--- config.mk ---
export PLATFORM = asap7
export DESIGN_NAME = iot601x_reader
export DESIGN_NICKNAME = d
export VERILOG_FILES = /design/src/rtl/iot601x_reader.sv
export SDC_FILE = /design/constraint.sdc
export NUM_CORES = 1
export LEC_CHECK = 0
export CAP_MARGIN = 10
export CORE_MARGIN = 1
export CORE_UTILIZATION = 44
export CORNER = TC
export CTS_CLUSTER_DIAMETER = 8
export DETAILED_ROUTE_END_ITERATION = 6
export DONT_BUFFER_PORTS = 1
export GPL_TIMING_DRIVEN = 0
export SYNTH_ARGS = -nofsm -noshare
export SYNTH_HDL_FRONTEND = slang
export SYNTH_SLANG_ARGS = --single-unit
--- constraint.sdc ---
# times in ps, capacitances in fF
create_clock -name CLK -period 290 [get_ports CLK]
set_input_delay 14.5 -clock CLK [delete_from_list [all_inputs] [get_ports CLK]]
set_output_delay 14.5 -clock CLK [all_outputs]
set_load 1 [all_outputs]
--- src/rtl/iot601x_reader.sv ---
// PR8-E high-speed paper-tape reader, IOT device 01 (6011 RSF, 6012 RRB, 6014 RFC).
// Define RDR_IRQENA_EN to make irq-enable a register that 6010 sets and CLEAR clears.
module iot601x_reader #(
  parameter int unsigned BUFW      = 8,
  parameter bit          AUTOSTART = 1'b0
) (
  input  logic            CLK,
  input  logic            RESET_N,
  input  logic            CLEAR,
  input  logic            EN,
  input  logic [2:0]      IR,
  input  logic            ck1,
  input  logic            ck2,
  input  logic            ck3,
  input  logic            stb1,
  input  logic            stb2,
  input  logic            stb3,
  input  logic [BUFW-1:0] in_data,
  input  logic            in_valid,
  output logic            in_ready,
  output logic            done,
  output logic            pc_ck,
  output logic            rot2ac,
  output logic            ac_ck,
  output logic [11:0]     ACRDR,
  output logic            irq,
  output logic            flag,
  output logic [11:0]     count
);

  localparam int unsigned ACW = 12;
  localparam int unsigned CW  = 12;

  typedef enum logic [1:0] {
    IDLE = 2'd0,
    REQ  = 2'd1,
    FULL = 2'd2
  } st_e;

  st_e             st_q, st_d;
  logic [BUFW-1:0] rbuf_q, rbuf_d;
  logic [CW-1:0]   cnt_q, cnt_d;
  logic            irqena;

  // Micro-op qualifiers; reset forces every instruction-derived output low at once.
  logic live, do_rsf, do_rrb_ck, do_rrb_stb, do_rfc, do_done, accept;

  assign live       = RESET_N & EN;
  assign do_rsf     = live & IR[0] & ck1 & stb1;
  assign do_rrb_ck  = live & IR[1] & ck2;
  assign do_rrb_stb = do_rrb_ck & stb2;
  assign do_done    = live & ck3 & stb3;
  assign do_rfc     = do_done & IR[2];
  assign accept     = in_valid & (st_q == REQ);

`ifdef RDR_IRQENA_EN
  logic irqena_q, irqena_d;
  logic do_rpe;

  assign do_rpe   = do_done & (IR == 3'b000);
  assign irqena_d = CLEAR ? 1'b0 : (do_rpe ? 1'b1 : irqena_q);
  assign irqena   = irqena_q;

  always_ff @(posedge CLK or negedge RESET_N) begin
    if (!RESET_N) irqena_q <= 1'b1;
    else          irqena_q <= irqena_d;
  end
`else
  assign irqena = 1'b1;
`endif

  always_ff @(posedge CLK or negedge RESET_N) begin
    if (!RESET_N) begin
      if (AUTOSTART) st_q <= REQ;
      else           st_q <= IDLE;
      rbuf_q <= '0;
      cnt_q  <= '0;
    end else begin
      st_q   <= st_d;
      rbuf_q <= rbuf_d;
      cnt_q  <= cnt_d;
    end
  end

  // RFC overrides a coincident accept; the byte is still kept and counted.
  always_comb begin
    st_d   = st_q;
    rbuf_d = rbuf_q;
    cnt_d  = cnt_q;
    if (CLEAR) begin
      st_d = IDLE;
    end else begin
      if (accept) begin
        rbuf_d = in_data;
        cnt_d  = cnt_q + CW'(1);
      end
      if (do_rfc)                          st_d = REQ;
      else if (accept)                     st_d = FULL;
      else if (do_rrb_stb && st_q == FULL) st_d = IDLE;
    end
  end

  always_comb begin
    in_ready = (st_q == REQ);
    flag     = (st_q == FULL);
    irq      = flag & irqena;
    count    = cnt_q;
    pc_ck    = do_rsf & flag;
    rot2ac   = do_rrb_ck;
    ac_ck    = do_rrb_stb;
    ACRDR    = do_rrb_ck ? ACW'(rbuf_q) : '0;
    done     = do_done;
  end

endmodule

==> results.json, run 1 <==
{
  "grt-ovfl-total": 0,
  "vias": 1240,
  "drc": 0,
  "grt_pass1_wl_um": 550,
  "syn-cell-area_um2": 17.0,
  "synth_top_area_share_pct": 49.1,
  "cp_num_buf_inv": 3,
  "hpwlAfterDp_um": 241,
  "drive_above_1_share_pct": 39.2,
  "netlist_instances": 113,
  "row_count": 22,
  "grt_max_degree": 23,
  "worstPathMaxFanout": 10,
  "gp_congestion": 0.545,
  "die_h_um": 8.21,
  "criticalPathCategory": "reg2reg",
  "syn_to_final_growth_pct": 31.1,
  "vias_per_cell": 5.64,
  "stdcell_count": 220,
  "power_uw": 184,
  "cp_slowest_cell": "DFFASRHQNx1",
  "rsz0062_at_grt": "no",
  "status": "complete, no violations",
  "ant_nets": 0,
  "coreArea_um2": 36.6,
  "synth.avg_cell_area_um2": 0.150,
  "setup_viol": 0,
  "cp_top_family": "flip-flops",
  "fin_setup_tns_ps": 0,
  "async_reset_ff_share_pct": 100,
  "initial_core_util_pct": 46.4,
  "detail_route.wl_per_cell_um": 1.58,
  "tightest_slew_ps": 106,
  "m2_usage_pct": 13.3,
  "numClockSinks": 22,
  "port_buffers": 0,
  "synth_top_area_cell": "DFFASRHQNx1",
  "period_minus_slack_ps": 269,
  "dp.cells": 181,
  "slew_viol_final": 0,
  "grt_busiest_layer": "M2",
  "fp.dieW_um": 8.21,
  "p_leak_uw": 0.0156,
  "grt_use_total_pct": 6.39,
  "powerDensity_mw_per_mm2": 8260,
  "synth_cell_type_count": 26,
  "start_kind": "register",
  "die_area_um2": 67.4,
  "n_antenna_cell": 0,
  "cts_buffers": 3,
  "drt-total-wl_um": 348,
  "insertion_delay_ps": 48,
  "relSlewSlack_pct": 67.0,
  "final_nets": 199,
  "clkSlewWorstSetupHoldPaths_ps": 37,
  "post-route-period-util_pct": 92.6,
  "clock.fmax_ghz": 3.72,
  "cts_setup_buffers": 0,
  "fin_skew_ps": 3.77,
  "synthFlopType": "DFFASRHQNx1",
  "first_iter_violations": 12,
  "cap_viol_max_count": 0,
  "grt_pass1_vias": 1180,
  "synth_common_cells": "DFFASRHQNx1, INVx1, NAND2x1, NOR2x1",
  "cp.arrival_ps": 302,
  "max-vdd-ir-drop_uv": 2680,
  "hp-class": "in2reg",
  "yosys.cell_count.top_type": "DFFASRHQNx1",
  "dr.pass1.iters": 2,
  "cts_tree": "done",
  "ios": 53,
  "slowest_delay_ps": 84,
  "ys.warnings.count": 1,
  "nFillCells": 197,
  "required_ps": 324,
  "root_buffer": "BUFx2",
  "grt_util_m3_pct": 12.6,
  "ys_seq_area_share_pct": 49.1,
  "use_m4_pct": 3.69,
  "path_common_cell": "BUFx3",
  "path_cells": "OR4x2 > BUFx3 > BUFx3 > NAND2x1 > OA21x2 > BUFx2",
  "synthTopCellsByArea": "DFFASRHQNx1, XNOR2x2, XNOR2x1, OA21x2, NAND2x1",
  "crit_path_end_kind": "register",
  "cts_buffer_depth": 2,
  "yosys_register_bits": 22,
  "hold_viol_final": 0,
  "cts_max_level": 1
}
==> worst reg2reg max path, stage by stage, from the launching register on <==
cell         delay, ps
DFFASRHQNx1         84
OR4x2               52
BUFx3               30
BUFx3               34
NAND2x1             15
OA21x2              23
BUFx2               17
==> final cells by class <==
cell class              instances  area (µm²)  area share, %
plain buffers                   9       0.758           3.41
repair buffers                 35        2.55           11.5
well taps                      44        1.28           5.77
flip-flops and latches         22        8.34           37.5
multi-input cells              65        7.10           31.9
clock buffers                   4       0.394           1.77
inverters                      15       0.685           3.08
tie cells                      26        1.14           5.11
==> stage by stage <==
step	hold WS, ps	util, %	area (µm²)	worst slack [ps]
after CTS	3.73	60.8	22.2	22.2
final	4.97	60.8	22.2	21.4
after detailed placement	-6.20	52.8	19.3	46.6
after floorplan	-6.66	-	18.0	58.8
after global routing	4.16	60.8	22.2	12.8
after global placement	-6.23	52.8	19.3	48.1
==> state kept, by name (all words and copies together) (netlist names) <==
register and count:
count 12, st_q 2, rbuf_q 8
==> logic make-up (layout without fill, tap and decap cells) <==
| group | count (synthesis) | count (layout) | synth area share, % |
|---|---|---|---|
| compound gates | 12 | 12 | 7.56 |
| flops | 22 | 22 | 49.1 |
| simple gates | 42 | 42 | 23.5 |
| xor+xnor | 11 | 11 | 10.8 |
| buf+inv | 24 | 63 | 8.51 |
| other cells | 2 | 26 | 0.515 |
==> cell usage in the layout (no fill, tap or decap), types with 2 or more instances in the layout <==
cell type     n
XNOR2x2       6
OR3x1         8
BUFx2        44
TIEHIx1      22
OA21x2        8
INVx2         2
NAND2x1       9
TIELOx1       4
DFFASRHQNx1  22
INVx1        13
BUFx3         2
XNOR2x1       5
AND5x1        2
OR4x1         5
NOR2x1        9
AND3x1        2
AND2x2        3
==> repair_timing <==
item,CTS,global route
endpoints found under the setup margin,0,0
endpoints found under the hold margin,32,0
hold buffers,35,0
gates resized for setup,0,0
==> report_power, final <==
group	total [µW]	switching (µW)	internal, µW
sequential	92.5	9.63	82.8
clock	49.5	27.3	22.3
combinational	41.8	18.1	23.7
total	184	55.0	129
==> layer usage <==
layer | part of all wire (%) | wire length [µm]
M6 | 0 | 0
M4 | 14 | 49
M5 | 3.4 | 12
M2 | 36 | 125
M3 | 46 | 160
M7 | 0 | 0
==> path summary, 6_finish.rpt <==
check / from / endpoint / slack, ps / cells after the start
setup / recovery: st_q[0] / rbuf_q[6] / 21 / 6
hold / removal: in_valid / st_q[0] / 5 / 4
setup reg to reg: st_q[0] / rbuf_q[6] / 21 / 6
hold reg to reg: count[11] / count[11] / 67 / 2
max in group asynchronous: RESET_N / count[10] / 257 / 3
min in group asynchronous: RESET_N / rbuf_q[5] / 6 / 3
No activity file was read; power rests on OpenSTA's default activity.
==> run 2: changes to the inputs <==
--- a/config.mk
+++ b/config.mk
@@ -7,12 +7,13 @@
 export LEC_CHECK = 0
 export CAP_MARGIN = 10
 export CORE_MARGIN = 1
-export CORE_UTILIZATION = 44
+export CORE_UTILIZATION = 50
 export CORNER = TC
 export CTS_CLUSTER_DIAMETER = 8
 export DETAILED_ROUTE_END_ITERATION = 6
 export DONT_BUFFER_PORTS = 1
 export GPL_TIMING_DRIVEN = 0
+export PLACE_DENSITY = 0.68
 export SYNTH_ARGS = -nofsm -noshare
 export SYNTH_HDL_FRONTEND = slang
 export SYNTH_SLANG_ARGS = --single-unit
==> run 2 against run 1 <==
Flip-flop and latch count stayed put. Clock power down 25%. Critical path type unchanged. Clock skew is 0.48 ps lower. Register-to-register slack improved by 3 ps. Routed wire length decreased by 2.0%. Global-route usage up 0.62 points. Utilization grew 6.4 points. Largest cell class unchanged. Highest routed layer unchanged. Power is 6.9% lower.
==> results.json, run 2 (same netlist as run 1, synthesis figures left out) <==
{
  "status": "complete, no violations",
  "nFillCells": 183,
  "crit_path_end_kind": "register",
  "p_leak_uw": 0.0154,
  "dpl-instance-area_um2": 19.2,
  "first_iter_violations": 13,
  "cts_resized": 0,
  "fp.dieW_um": 7.83,
  "worstReg2RegEnd": "rbuf_q[6]",
  "whs_path_depth": 4,
  "hold_viol_final": 0,
  "clock_power_share_pct": 21.6,
  "reg2reg_depth": 6,
  "clkSlewWorstSetupHoldPaths_ps": 36,
  "cp_slowest_cell": "DFFASRHQNx1",
  "row_count": 21,
  "worstPathMaxFanout": 10,
  "holdCritStartpoint": "in_valid",
  "fin_area_um2": 22.0,
  "powerDensity_mw_per_mm2": 7780,
  "hpwlAfterDp_um": 231,
  "path_common_cell": "BUFx3",
  "cts_tree": "done",
  "fin_skew_ps": 3.29,
  "gp_congestion": 0.518,
  "setup_viol": 0,
  "cap_viol_max_count": 0,
  "syn_to_final_growth_pct": 29.7,
  "comb_power_share_pct": 24.5,
  "grt_use_total_pct": 7.01,
  "hp-class": "in2reg",
  "ios": 53,
  "insertion_delay_ps": 47,
  "start_kind": "register",
  "numClockSinks": 22,
  "tightest_slew_ps": 104,
  "slowest_delay_ps": 83,
  "drive_above_1_share_pct": 38.9,
  "final_nets": 199,
  "relSlewSlack_pct": 67.6,
  "holdBufCountCts": 35,
  "m4_length_um": 45,
  "cts_buffers": 3,
  "wl_m3_um": 159,
  "rsz0062_at_grt": "no",
  "p_sw_share_pct": 31.4,
  "die_area_um2": 61.2,
  "largest_reg_flops": 12,
  "post-route-period-util_pct": 91.5,
  "fin_setup_tns_ps": 0,
  "slew_viol_final": 0,
  "r2r_slack_ps": 25,
  "cts_setup_buffers": 0,
  "detail_route.wl_per_cell_um": 1.57,
  "required_ps": 326,
  "sequentialPowerShare_pct": 53.9,
  "cts_max_level": 1,
  "period_minus_slack_ps": 265,
  "die_h_um": 7.83,
  "port_buffers": 0,
  "vias": 1226,
  "cp.arrival_ps": 301,
  "grt-ovfl-total": 0,
  "drc": 0,
  "coreArea_um2": 32.8,
  "ant_nets": 0,
  "p_sw_uw": 53.7,
  "dr.pass1.iters": 3,
  "vias_per_cell": 5.65,
  "clock.fmax_ghz": 3.77,
  "grt_max_degree": 23,
  "r2r-start": "st_q[0]",
  "cts_buffer_depth": 2,
  "initial_core_util_pct": 51.8,
  "grt_pass1_vias": 1217,
  "grt_pass1_wl_um": 537,
  "drt-m2-wl_um": 116,
  "n_antenna_cell": 0,
  "path_cells": "OR4x2 > BUFx3 > BUFx3 > NAND2x1 > OA21x2 > BUFx2",
  "intPower_uw": 117,
  "max-vdd-ir-drop_uv": 4960,
  "root_buffer": "BUFx2",
  "hold_end": "st_q[0]",
  "criticalPathCategory": "reg2reg",
  "drt-total-wl_um": 341,
  "layout_common_cells": "BUFx2, DFFASRHQNx1, TIEHIx1",
  "layout_commonest_cell": "BUFx2"
}
==> run 2: cell types whose count changed in the layout (fill, tap and decap cells not counted), sizes merged <==
cell / previous run / this run
BUF: 48 / 47
==> run 2: per-stage QoR <==
step	utilization, %	std cells	hold slack (ps)	worst slack, ps	power [µW]
after floorplan	-	137	-6.66	58.8	120
after global placement	58.7	179	-6.26	48.9	123
after detailed placement	58.7	179	-6.21	46.6	123
after CTS	67.2	217	3.65	26.0	172
after global routing	67.2	217	2.96	18.3	177
final	67.2	217	6.40	24.6	171
==> run 2: worst max-delay path: cells and delay by family, from the launching register on <==
family	cells	cell delay [ps]
AO/OA/AOI/OAI	1	23
buffers and inverters	3	80
AND/OR/NAND/NOR	2	65
flip-flops	1	83
==> run 2: metal layers <==
layer	global-route usage, %	part of all wire [%]
M2	14.4	34
M5	2.45	5.6
M7	0	0
M3	14.1	47
M6	0	0
M4	3.68	13
==> run 2: power groups by stage <==
stage               clock network, µW  logic (µW)  registers [µW]
global route                     40.2        44.2            93.0
detailed placement                  0        28.3            94.8
finish                           37.0        41.9            92.4
CTS                              37.8        41.6            92.4
global placement                    0        28.0            94.6
floorplan                           0        26.4            93.6
==> run 2: how the worst max path moves through the flow <==
stage,start,to,slack [ps],depth (start not counted)
finish,st_q[0],rbuf_q[6],25,6
global route,st_q[1],rbuf_q[6],18,7
CTS,st_q[0],rbuf_q[6],26,6
detailed placement,st_q[0],rbuf_q[6],47,5
global placement,st_q[0],rbuf_q[6],49,5
floorplan,count[2],count[11],59,4
==> run 2: area by class of cell <==
| type | count | area (µm²) | share of cell area [%] |
|---|---|---|---|
| Sequential cell | 22 | 8.34 | 37.9 |
| Multi-Input combinational cell | 65 | 7.10 | 32.3 |
| Timing Repair Buffer | 35 | 2.55 | 11.6 |
| Tap cell | 42 | 1.22 | 5.56 |
| Tie cell | 26 | 1.14 | 5.17 |
| Buffer | 9 | 0.758 | 3.44 |
| Inverter | 15 | 0.685 | 3.11 |
| Clock buffer | 3 | 0.219 | 0.993 |
==> run 3: changes to the inputs <==
==> constraint.sdc (replaced) <==
# times in ps, capacitances in fF
create_clock -name CLK -period 290 [get_ports CLK]
set_input_delay 29 -clock CLK [delete_from_list [all_inputs] [get_ports CLK]]
set_output_delay 29 -clock CLK [all_outputs]
set_load 1 [all_outputs]
==> run 3 against run 2 <==
Sequential share of layout area rose by 1.6 points. Power decreased by 1.7%. Clock skew fell by 0.30 ps. Worst hold slack got worse by 2.1 ps.
==> results.json, run 3 (same netlist as run 1, synthesis figures left out) <==
{
  "gp_congestion": 0.518,
  "layout_common_cells": "BUFx2, DFFASRHQNx1, TIEHIx1",
  "grt-ovfl-total": 0,
  "p_sw_share_pct": 31.4,
  "setup.worst_path.end": "rbuf_q[6]",
  "crit_path_end_kind": "register",
  "start_kind": "register",
  "cp.arrival_ps": 300,
  "p_sw_uw": 52.8,
  "relSlewSlack_pct": 67.3,
  "hp-class": "in2reg",
  "rsz0062_at_grt": "no",
  "ios": 53,
  "grt_use_total_pct": 6.70,
  "syn_to_final_growth_pct": 24.6,
  "port_buffers": 0,
  "n_antenna_cell": 0,
  "crit_start": "st_q[0]",
  "cts_buffer_depth": 2,
  "cts_buffers": 3,
  "fin_area_um2": 21.1,
  "dr.pass1.iters": 3,
  "clkSlewWorstSetupHoldPaths_ps": 35,
  "worstReg2RegEnd": "rbuf_q[6]",
  "die_h_um": 7.83,
  "fin_setup_tns_ps": 0,
  "clock.fmax_ghz": 3.78,
  "detail_route.wl_per_cell_um": 1.57,
  "ant_nets": 0,
  "drt-total-wl_um": 321,
  "cts_tree": "done",
  "final_nets": 187,
  "drc": 0,
  "cts_setup_buffers": 0,
  "post-route-period-util_pct": 91.2,
  "powerDensity_mw_per_mm2": 7960,
  "largest_reg_flops": 12,
  "r2r-start": "st_q[0]",
  "reg2reg_depth": 6,
  "hold_slack_ps": 4.31,
  "hpwlAfterDp_um": 231,
  "slew_viol_final": 0,
  "r2r_slack_ps": 26,
  "cts_max_level": 1,
  "vias_per_cell": 5.70,
  "layout_commonest_cell": "BUFx2",
  "dpl-instance-area_um2": 19.2,
  "grt_max_degree": 23,
  "status": "complete, no violations",
  "intPower_uw": 116,
  "grt_pass1_vias": 1180,
  "first_iter_violations": 15,
  "worstPathMaxFanout": 10,
  "criticalPathCategory": "reg2reg",
  "fin_skew_ps": 2.99,
  "vias": 1169,
  "fp.dieW_um": 7.83,
  "sequentialPowerShare_pct": 54.9,
  "period_minus_slack_ps": 264,
  "tightest_slew_ps": 105,
  "die_area_um2": 61.2,
  "cap_viol_max_count": 0,
  "comb_power_share_pct": 23.3,
  "drive_above_1_share_pct": 34.4,
  "max-vdd-ir-drop_uv": 4710,
  "setup_viol": 0,
  "hold_viol_final": 0,
  "cts_resized": 0,
  "root_buffer": "BUFx2",
  "insertion_delay_ps": 46,
  "numClockSinks": 22,
  "required_ps": 325,
  "row_count": 21,
  "nFillCells": 189,
  "holdBufCountCts": 23,
  "coreArea_um2": 32.8,
  "grt_pass1_wl_um": 514,
  "initial_core_util_pct": 51.8,
  "clock_power_share_pct": 21.8,
  "p_leak_uw": 0.0145
}
[run 3: cell types whose count changed in the layout (fill, tap and decap cells not counted)]
cell,delta
BUFx2,-12
[run 3: metrics by stage]
| stage | std cells | total power, µW | worst slack (ps) | utilization, % |
|---|---|---|---|---|
| 2_1_floorplan | 137 | 120 | 58.8 | - |
| 3_3_place_gp | 179 | 123 | 48.9 | 58.7 |
| 3_5_place_dp | 179 | 123 | 46.6 | 58.7 |
| 4_1_cts | 205 | 169 | 26.0 | 64.5 |
| 5_1_grt | 205 | 175 | 18.4 | 64.5 |
| 6_report | 205 | 168 | 25.5 | 64.5 |
[run 3: worst min-delay path by stage]
stage	start	endpoint	slack (ps)	cells after the start
after floorplan	RESET_N	count[0]	8	0
after global placement	RESET_N	count[9]	8	0
after detailed placement	RESET_N	count[10]	8	0
after CTS	in_valid	st_q[0]	1	3
after global routing	in_valid	st_q[0]	0.3	3
final	in_valid	st_q[0]	4	3
[run 3: metal layers]
metal  global-route usage (%)  wire length [µm]  vias to the layer above
M2                       13.6               107                      617
M6                          0                 0                        0
M3                       13.4               150                       94
M1                          -                 -                      428
M4                       3.96                47                       28
M7                          0                 0                        -
M5                       2.16                15                        2
[run 3: worst max-delay path, stage by stage (launching register included)]
cell	delay, ps
DFFASRHQNx1	83
OR4x2	51
BUFx3	30
BUFx3	33
NAND2x1	15
OA21x2	23
BUFx2	17
[run 3: layout make-up]
| class | instances | area (µm²) | share of cell area [%] |
|---|---|---|---|
| Timing Repair Buffer | 23 | 1.68 | 7.93 |
| Sequential cell | 22 | 8.34 | 39.4 |
| Buffer | 9 | 0.758 | 3.59 |
| Clock buffer | 3 | 0.219 | 1.03 |
| Tap cell | 42 | 1.22 | 5.79 |
| Multi-Input combinational cell | 65 | 7.10 | 33.6 |
| Inverter | 15 | 0.685 | 3.24 |
| Tie cell | 26 | 1.14 | 5.38 |
[run 3: power groups by stage]
stage               Sequential (µW)  Combinational (µW)  Clock [µW]
floorplan                      93.6                26.4           0
global placement               94.6                28.0           0
detailed placement             94.8                28.3           0
CTS                            92.4                39.1        37.8
global route                   93.0                41.5        40.2
finish                         92.3                39.3        36.7
